--- src/rtl/bpred_update_ctrl.sv ---
// Purpose: queue tag-collision and outcome updates, issuing one predictor write per cycle, with a flush drain.
// Latency: an accepted request issues no earlier than the following cycle; the head issues combinationally.
// Backpressure: readys drop when a queue is full or outside RUN; a full queue refuses even while it dequeues.

// Small generic FIFO used for both request queues.
module bpred_fifo #(
  parameter int W     = 8,
  parameter int DEPTH = 2
) (
  input  logic                       clk,
  input  logic                       reset_n,
  input  logic                       wr_vld,
  input  logic [W-1:0]               wr_dat,
  input  logic                       rd_rdy,
  output logic [W-1:0]               rd_dat,
  output logic [$clog2(DEPTH):0]     count,
  output logic                       full,
  output logic                       empty
);
  localparam int AW = $clog2(DEPTH);
  localparam int CW = AW + 1;

  logic [W-1:0]  mem [DEPTH];
  logic [AW-1:0] wr_ptr;
  logic [AW-1:0] rd_ptr;
  logic          wr_ok;
  logic          rd_ok;

  assign full   = (count == CW'(DEPTH));
  assign empty  = (count == '0);
  assign wr_ok  = wr_vld && !full;
  assign rd_ok  = rd_rdy && !empty;
  assign rd_dat = mem[rd_ptr];

  // Pointers wrap naturally since DEPTH is a power of two; count tracks occupancy.
  always_ff @(posedge clk) begin
    if (!reset_n) begin
      wr_ptr <= '0;
      rd_ptr <= '0;
      count  <= '0;
    end else begin
      if (wr_ok) wr_ptr <= wr_ptr + 1'b1;
      if (rd_ok) rd_ptr <= rd_ptr + 1'b1;
      count <= count + CW'(wr_ok) - CW'(rd_ok);
    end
  end

  // Storage is write-only on accept; contents need no reset.
  always_ff @(posedge clk) begin
    if (wr_ok) mem[wr_ptr] <= wr_dat;
  end
endmodule

module bpred_update_ctrl #(
  parameter int WORD_SIZE   = 16,
  parameter int QUEUE_DEPTH = 2
) (
  input  logic                 clk,
  input  logic                 reset_n,
  input  logic                 tag_valid,
  input  logic [WORD_SIZE-1:0] tag_pc,
  input  logic [WORD_SIZE-1:0] tag_target,
  output logic                 tag_ready,
  input  logic                 out_valid,
  input  logic [WORD_SIZE-1:0] out_pc,
  input  logic                 out_taken,
  output logic                 out_ready,
  input  logic                 flush_req,
  output logic                 flush_done,
  output logic                 update_tag,
  output logic [WORD_SIZE-1:0] pc_collided,
  output logic [WORD_SIZE-1:0] branch_target,
  output logic                 update_bht,
  output logic [WORD_SIZE-1:0] pc_outcome,
  output logic                 branch_outcome
);
  localparam int CW = $clog2(QUEUE_DEPTH) + 1;

  typedef enum logic [1:0] {RUN, DRAIN, DONE} state_t;

  state_t state;
  state_t state_nxt;
  logic   last_tag;   // 1: tag source was served last, so outcome wins a tie

  logic [2*WORD_SIZE-1:0] tag_head;
  logic [WORD_SIZE:0]     out_head;
  logic [CW-1:0]          tag_cnt;
  logic [CW-1:0]          out_cnt;
  logic [CW-1:0]          tag_cnt_nxt;
  logic [CW-1:0]          out_cnt_nxt;
  logic                   tag_full, tag_empty;
  logic                   out_full, out_empty;
  logic                   tag_push, out_push;
  logic                   issue_tag, issue_out;
  logic                   all_empty_nxt;

  assign tag_ready  = !tag_full && (state == RUN);
  assign out_ready  = !out_full && (state == RUN);
  assign flush_done = (state == DONE);
  assign tag_push   = tag_valid && tag_ready;
  assign out_push   = out_valid && out_ready;

  bpred_fifo #(.W(2*WORD_SIZE), .DEPTH(QUEUE_DEPTH)) u_tag_q (
    .clk     (clk),
    .reset_n (reset_n),
    .wr_vld  (tag_push),
    .wr_dat  ({tag_pc, tag_target}),
    .rd_rdy  (issue_tag),
    .rd_dat  (tag_head),
    .count   (tag_cnt),
    .full    (tag_full),
    .empty   (tag_empty)
  );

  bpred_fifo #(.W(WORD_SIZE+1), .DEPTH(QUEUE_DEPTH)) u_out_q (
    .clk     (clk),
    .reset_n (reset_n),
    .wr_vld  (out_push),
    .wr_dat  ({out_pc, out_taken}),
    .rd_rdy  (issue_out),
    .rd_dat  (out_head),
    .count   (out_cnt),
    .full    (out_full),
    .empty   (out_empty)
  );

  // Round-robin grant between queue heads; a lone non-empty queue issues every cycle.
  always_comb begin
    issue_tag = 1'b0;
    issue_out = 1'b0;
    if (!tag_empty && !out_empty) begin
      if (last_tag) issue_out = 1'b1;
      else          issue_tag = 1'b1;
    end else begin
      issue_tag = !tag_empty;
      issue_out = !out_empty;
    end
  end

  // Drive only the granted source's fields; everything else reads zero.
  always_comb begin
    update_tag     = issue_tag;
    update_bht     = issue_out;
    pc_collided    = issue_tag ? tag_head[2*WORD_SIZE-1:WORD_SIZE] : '0;
    branch_target  = issue_tag ? tag_head[WORD_SIZE-1:0] : '0;
    pc_outcome     = issue_out ? out_head[WORD_SIZE:1] : '0;
    branch_outcome = issue_out ? out_head[0] : 1'b0;
  end

  // Occupancy after this edge decides whether a drain is finished.
  assign tag_cnt_nxt   = tag_cnt + CW'(tag_push) - CW'(issue_tag);
  assign out_cnt_nxt   = out_cnt + CW'(out_push) - CW'(issue_out);
  assign all_empty_nxt = (tag_cnt_nxt == '0) && (out_cnt_nxt == '0);

  // Flush sequencing: RUN -> DRAIN (or straight to DONE if nothing remains) -> DONE -> RUN.
  always_comb begin
    state_nxt = state;
    case (state)
      RUN:     if (flush_req) state_nxt = all_empty_nxt ? DONE : DRAIN;
      DRAIN:   if (all_empty_nxt) state_nxt = DONE;
      DONE:    state_nxt = RUN;
      default: state_nxt = RUN;
    endcase
  end

  // State register and last-grant tracking.
  always_ff @(posedge clk) begin
    if (!reset_n) begin
      state    <= RUN;
      last_tag <= 1'b1;
    end else begin
      state <= state_nxt;
      if (issue_tag || issue_out) last_tag <= issue_tag;
    end
  end
endmodule
--- config.mk ---
export PLATFORM = ihp-sg13g2
export DESIGN_NAME = bpred_update_ctrl
export DESIGN_NICKNAME = d
export VERILOG_FILES = /design/src/rtl/bpred_update_ctrl.sv
export SDC_FILE = /design/constraint.sdc
export NUM_CORES = 1
export LEC_CHECK = 0
export ABC_AREA = 1
export BUFFER_PORTS_ARGS = -buffer_cell sg13g2_buf_4
export CAP_MARGIN = 20
export CELL_PAD_IN_SITES_DETAIL_PLACEMENT = 1
export CELL_PAD_IN_SITES_GLOBAL_PLACEMENT = 1
export CORE_ASPECT_RATIO = 1.1
export CORE_UTILIZATION = 30
export DETAILED_ROUTE_END_ITERATION = 16
export GPL_TIMING_DRIVEN = 0
export PLACE_DENSITY = 0.62
export SLEW_MARGIN = 15
export SYNTH_ARGS = -nofsm -noshare
export SYNTH_HDL_FRONTEND = slang
export SYNTH_HIERARCHICAL = 1
export SYNTH_SLANG_ARGS = --single-unit
--- constraint.sdc ---
create_clock -name clk -period 2.1 [get_ports clk]
set_input_delay 0.525 -clock clk [delete_from_list [all_inputs] [get_ports clk]]
set_output_delay 0.525 -clock clk [all_outputs]
set_load 0.005 [all_outputs]
==> impl_results.md, run 1 <==
- Status: complete, but fails checks
- Failing checks: max-fanout violations
- WP data arrival: around 1.4 ns
- Post-Route WL: 22.0 mm
- Htree depth: 4
- Clk_skew: between 0.004 and 0.005 ns
- Crit path max-delay family: buffers and inverters
- Total GRT Usage: 6.32%
- Xor/xnor cell area share of the yosys netlist: less than 1%
- Initial Util: 30.8%
- Max-fanout violation count: 1
- Num Clock Sinks: 111
- # IOs: 108
- Post-synthesis cell type count: 25
- TNS Setup: 0 ns
- Slew @ Worst Pin: roughly 0.32 ns
- DRC Markers: 0
- Synth-to-layout area growth: 33.0%
- CTS Buf Count: 17
- Ratio of cells with drive above 1 in the final layout: 24.4%
- Gate Count Post-Synth: a little over 600
- Yosys Warn Count: 5
- Largest net degree at the start of global routing: 17
- CTS root buf: buf_8
- CP max-delay cell: buf_1
- Worst EP required: between 1.5 and 2 ns
- Slowest stage delay, CP: 0.26 ns
- Dominant synthesized flop cell: dfrbpq_1
- N_diodes: 0
- Hold WS: 0.281 ns
- Well Taps: 0
- DR vias: approximately 4400
- Hpwl dp: 17.9 mm
- Fmax: 515 MHz
- Register area share after synthesis: approximately 53%
- Vias in the first global route: roughly 5000
- Final Hold Fails: 0
- Grt ovf: 0
- Post-synthesis mux area share: about 8.7%
- Reg clk slew, reported paths: about 0.030 ns
- Dpl cells: around 850
- CTS tree: built
- Buf/Inv on CP: 4
- Post-CTS Hold Fix Bufs: 0
- Final setup viols: 0
- Drt via density: 5.02
- Largest family of logic cells by synthesized area: simple AND/OR/NAND/NOR gates
- First-pass GRT wire length: around 34 mm
- Simple-Gate Fraction of Synth Area: a little under a fifth
- Initial DRT Pass Iterations: 4
- Maximum Capacitance Violations: 0
- RSZ-0062 raised after global routing: false
- Startpoint Class: flop
- Final Max Slew Viols: 0
- Die height: approximately 230 microns
- Fin crit share: around 93%
- Synth Cell Area: approximately 10000 sq um
- Pwr per Cell Area: about 720 nW/um^2
- Most used cell, CP: buf_2
- Die Area: roughly 48000 sq um
- Nets@finish: around 930
- Initial antenna violation count: 0
- Min Tclk post-route: slightly below 2 ns
- GPL Wtd Cong: between 0.5 and 0.6
- Max transition margin: 87.1%
- Yosys reg bits: 111
- Compound-Gate Fraction of Synth Area: around 11%
- Die width: around 210 microns
- Clk buf depth: 2
- CP cell instances: buf_2 > buf_2 > buf_1 > mux2_1 > nor2b_1 > buf_4
- Max Fanout on Critical Path: 8
- Clk Latency, worst-skew pair: around 0.3 ns
- Leakage: 1240 nW
- 1st-iter DRT viols: ~150
- Port-buffer cells: ~110
- Hold WC Path Type: flop to flop
- Core region area: about 33000 sq um
- Non-Filler Instances: around 870
- Critical path type: flop to primary output
- Routed wire per std cell: roughly 25 microns
- Mapped Avg Cell Area: 16.9 sq um
- Final ANT Viol Nets: 0
- Worst setup EP type: primary output
- # rows: 50
- Fill count: roughly 2300
- Worst VDD drop: about 0.010 V
cells in the mapped netlist, types with 10 or more instances:
cell type  instances  share of area [%]
nand2_2           13                1.4
nand2_1           79                5.6
o21ai_1           53                4.7
a21oi_2           21                3.0
nor2b_1           52                4.6
a21oi_1           39                3.5
buf_8             10                2.3
mux2_1            49                8.7
inv_1             72                3.8
dfrbpq_1         111                 53
nor2_1            50                3.6
nor2_2            10                1.1
sequential cells by signal, summed over array words and instances (netlist names), named ones only:
register and flops:
last_tag 1, u_out_q/rd_ptr 1, state 2, u_tag_q/mem 64, u_out_q/wr_ptr 1, u_out_q/mem 34, u_tag_q/count 2, u_tag_q/wr_ptr 1
u_tag_q/rd_ptr 1, u_out_q/count 2
cell families after synthesis:
family	Yosys count
simple gates	221
compound gates	113
flops	111
buf+inv	105
mux	49
other cells	3
xor+xnor	2
area by class of cell:
class	count	area (sq um)	share of cell area, %
clock inverter	1	5.44	0.0401
clock buffer	17	749	5.51
buffer	30	439	3.23
multi-input combinational	385	3900	28.7
inverter	75	421	3.10
sequential	111	5450	40.1
timing repair buffer	142	1820	13.4
tie	111	806	5.93
through the flow:
| step | setup WS (ns) | power [mW] | utilization (%) | instance area, sq um |
|---|---|---|---|---|
| 2_1_floorplan | 0.701 | 6.71 | - | 11000 |
| 3_3_place_gp | 0.298 | 7.89 | 37.8 | 12600 |
| 3_5_place_dp | 0.0220 | 8.14 | 38.4 | 12800 |
| 4_1_cts | 0.0259 | 9.95 | 40.8 | 13500 |
| 5_1_grt | 0.0116 | 10.5 | 40.9 | 13600 |
| 6_report | 0.156 | 9.84 | 40.9 | 13600 |
path summary, 6_finish.rpt:
kind                               startpoint                            to  slack [ns]  cells past startpoint
setup reg to reg  u_tag_q/count[0]$_SDFF_PN0_  u_tag_q/mem[1][20]$_DFFE_PP_        0.23                     13
hold reg to reg   u_out_q/rd_ptr$_SDFFE_PN0P_                          flop        0.28                      1
setup / recovery                         flop                pc_outcome[10]        0.16                      6
hold / removal    u_out_q/rd_ptr$_SDFFE_PN0P_                          flop        0.28                      1
timing repair:
action,in CTS,in global routing
pin swaps,0,2
gates resized for setup,6,7
setup buffers,0,6
setup endpoints to repair,24,31
worst register-to-register path: stages, from the launching register on:
cell	delay (ns)
dfrbpq_2	0.24
inv_4	0.05
nand2_2	0.04
inv_1	0.03
inv_1	0.05
nand2_2	0.05
nor2b_1	0.15
nand2_2	0.14
nor2_2	0.09
buf_8	0.09
buf_1	0.26
buf_8	0.16
buf_1	0.25
a21oi_1	0.13
layout by cell type, fill, tap and decap left out, types with 15 or more instances in the layout:
cell / instances
buf_1: 34
buf_4: 113
buf_2: 15
tiehi: 111
inv_1: 73
a21oi_1: 39
nor2_1: 49
nor2b_1: 51
o21ai_1: 53
buf_16: 16
mux2_1: 49
nand2_1: 79
a21oi_2: 21
dfrbpq_1: 107
report_power, final:
part,switching (mW),internal (mW)
Sequential,0.350,4.25
Combinational,1.66,1.83
Clock,0.611,1.14
per-layer routing:
layer	GRT usage, %	part of all wire, %	vias to the layer above	wire length, microns
Metal2	16.1	57	1921	12600
Metal4	0.130	0.68	0	149
Metal1	-	-	2436	-
Metal3	9.81	42	21	9270
Metal5	0	0	-	0
(Power assumes the default switching activity.)
==> run 2: changes to the inputs <==
- RECOVER_POWER: default -> 25
==> run 2 against run 1 <==
Compared with the run above: the flow still finishes with violations (max-fanout violations); cell count is the same; non-clock buffer count is the same; combinational power shrank 3%; clock power is essentially flat; total power shrank 0.96%; register-to-register slack lost 0.03 ns; fmax is essentially flat; sequential share of layout area grew 0.33 points; die area is the same; critical path type unchanged; largest cell class unchanged.
==> impl_results.md, run 2 (same netlist as run 1, synthesis figures left out) <==
- Leakage: 1250 nW (+0.34%)
- Total GRT Usage: 6.32% (unchanged)
- Core region area: 33200 sq um (unchanged)
- Max Fanout on Critical Path: 8 (unchanged)
- CTS Buf Count: 17 (unchanged)
- Non-Filler Instances: 872 (unchanged)
- WL Metal2: 12.6 mm (-0.30%)
- Post-Route WL: 22.0 mm (about the same)
- DR WL Metal4: 169 microns (+13%)
- 1st-iter DRT viols: 166 (+14%)
- Final core utilization: 40.6% (-0.33 points)
- CTS tree: built
- Num Clock Sinks: 111 (unchanged)
- GPL Wtd Cong: 0.526 (unchanged)
- Final Hold Fails: 0 (unchanged)
- Die Area: 48200 sq um (unchanged)
- First-pass GRT wire length: 34.2 mm (unchanged)
- Power Total: 9.75 mW (-0.96%)
- Slowest stage delay, CP: 0.26 ns (about the same)
- Well Taps: 0 (unchanged)
- Hold WS: 0.281 ns (+0.000241 ns)
- Synth-to-layout area growth: 31.9%
- Critical path type: flop to primary output
- Failing checks: max-fanout violations
- Slew @ Worst Pin: 0.421 ns (+0.0966 ns)
- Final Max Slew Viols: 0 (unchanged)
- WP data arrival: 1.42 ns (about the same)
- Vias in the first global route: 4982 (unchanged)
- # IOs: 108 (unchanged)
- Buf/Inv on CP: 4 (unchanged)
- Worst setup EP type: primary output
- CP max-delay cell: buf_1
- Initial Util: 30.8% (unchanged)
- Largest register by flop count: u_tag_q/mem
- Worst EP required: 1.57 ns (about the same)
- Initial antenna violation count: 0 (unchanged)
- TNS Setup: 0 ns (unchanged)
- Ratio of cells with drive above 1 in the final layout: 21.9% (-2.5 points)
- RSZ-0062 raised after global routing: false
- Htree depth: 4 (unchanged)
- Dpl cells: 848 (unchanged)
- Final setup viols: 0 (unchanged)
- Hpwl dp: 17.9 mm (unchanged)
- Initial DRT Pass Iterations: 4 (unchanged)
- Most common cell after layout, fill and taps aside: tiehi
- N_diodes: 0 (unchanged)
- Nets@finish: 927 (unchanged)
- Port-buffer cells: 107 (unchanged)
- Max-fanout violation count: 1 (unchanged)
- Fin crit share: 92.5% (about the same)
- Startpoint Class: flop
- # rows: 50 (unchanged)
- DRC Markers: 0 (unchanged)
- Most used cell, CP: buf_2
- Clk Latency, worst-skew pair: 0.30 ns (about the same)
- Crit path max-delay family: buffers and inverters
- Worst VDD drop: 0.00645 V (-38%)
- Max transition margin: 83.2% (-3.9 points)
- Final ANT Viol Nets: 0 (unchanged)
- Drt via density: 5.03 (about the same)
- Max layer used: Metal4
- Largest net degree at the start of global routing: 17 (unchanged)
- Routed wire per std cell: 25.2 microns (about the same)
- Maximum Capacitance Violations: 0 (unchanged)
- Fill count: 2314 (+0.35%)
- Status: complete, but fails checks
- DR vias: 4382 (+0.091%)
- Clk_skew: 0.00431 ns (+0.000153 ns)
- Biggest regs: u_tag_q/mem x64, u_out_q/mem x34
- Max reg flops: 64 (unchanged)
- Pwr per Cell Area: 723 nW/um^2 (-0.15%)
- Grt ovf: 0 (unchanged)
- Most frequent cells in the layout: tiehi (111), buf_4 (107), dfrbpq_1 (107)
- Metal3 wire length: 9.28 mm (about the same)
- Hold WC Path Type: flop to flop
- Fmax: 515 MHz (about the same)
- CP cell instances: buf_2 > buf_2 > buf_1 > mux2_1 > nor2b_1 > buf_4
- Clk buf depth: 2 (unchanged)
- Die height: 229 microns (unchanged)
- CTS root buf: buf_8
- Reg clk slew, reported paths: 0.03 ns (about the same)
- Die width: 211 microns (unchanged)
- Min Tclk post-route: 1.94 ns (-0.00160 ns)
==> run 2: through the flow <==
| stage | setup WS [ns] | cell area [sq um] |
|---|---|---|
| 2_1_floorplan | 0.701 | 11000 |
| 3_3_place_gp | 0.298 | 12600 |
| 3_5_place_dp | 0.0220 | 12800 |
| 4_1_cts | 0.0259 | 13500 |
| 5_1_grt | 0.00831 | 13500 |
| 6_report | 0.158 | 13500 |
==> run 2: power by group <==
group / internal [mW] / switching (mW) / total (mW)
clock: 1.14 / 0.610 / 1.75
sequential: 4.25 / 0.346 / 4.60
combinational: 1.77 / 1.63 / 3.40
total: 7.16 / 2.58 / 9.75
==> run 2: timing repair <==
item                                    CTS  global route
gates resized for setup                   6             7
pin swaps                                 0             2
setup buffers                             0             6
hold buffers                              0             0
endpoints found under the setup margin   24            31
endpoints found under the hold margin     0             0
==> run 2: worst register-to-register path, stage delays in order, from the launching register on <==
cell	delay (ns)
dfrbpq_2	0.24
inv_4	0.04
nand2_1	0.04
inv_1	0.04
nor3_1	0.16
and2_1	0.16
nand2_1	0.14
nor2_1	0.37
buf_8	0.18
buf_1	0.28
a21oi_2	0.13
==> run 2: worst paths after layout <==
check                              start                           to  slack [ns]  cells past startpoint
max                                 flop               pc_outcome[10]        0.16                      6
min          u_out_q/rd_ptr$_SDFFE_PN0P_                         flop        0.28                      1
max reg2reg  u_out_q/count[0]$_SDFF_PN0_  u_out_q/mem[1][9]$_DFFE_PP_        0.20                     10
min reg2reg  u_out_q/rd_ptr$_SDFFE_PN0P_                         flop        0.28                      1
==> run 2: layer usage <==
metal,up-vias,track usage (%)
Metal1,2436,-
Metal2,1923,16.1
Metal3,23,9.81
Metal4,0,0.130
Metal5,-,0
==> run 2: final cells by class <==
| class | count | area (sq um) | share of cell area, % |
|---|---|---|---|
| Buffer | 30 | 383 | 2.84 |
| Clock buffer | 17 | 749 | 5.56 |
| Clock inverter | 1 | 5.44 | 0.0404 |
| Inverter | 75 | 421 | 3.12 |
| Multi-Input combinational cell | 385 | 3850 | 28.6 |
| Sequential cell | 111 | 5450 | 40.4 |
| Tie cell | 111 | 806 | 5.98 |
| Timing Repair Buffer | 142 | 1820 | 13.5 |
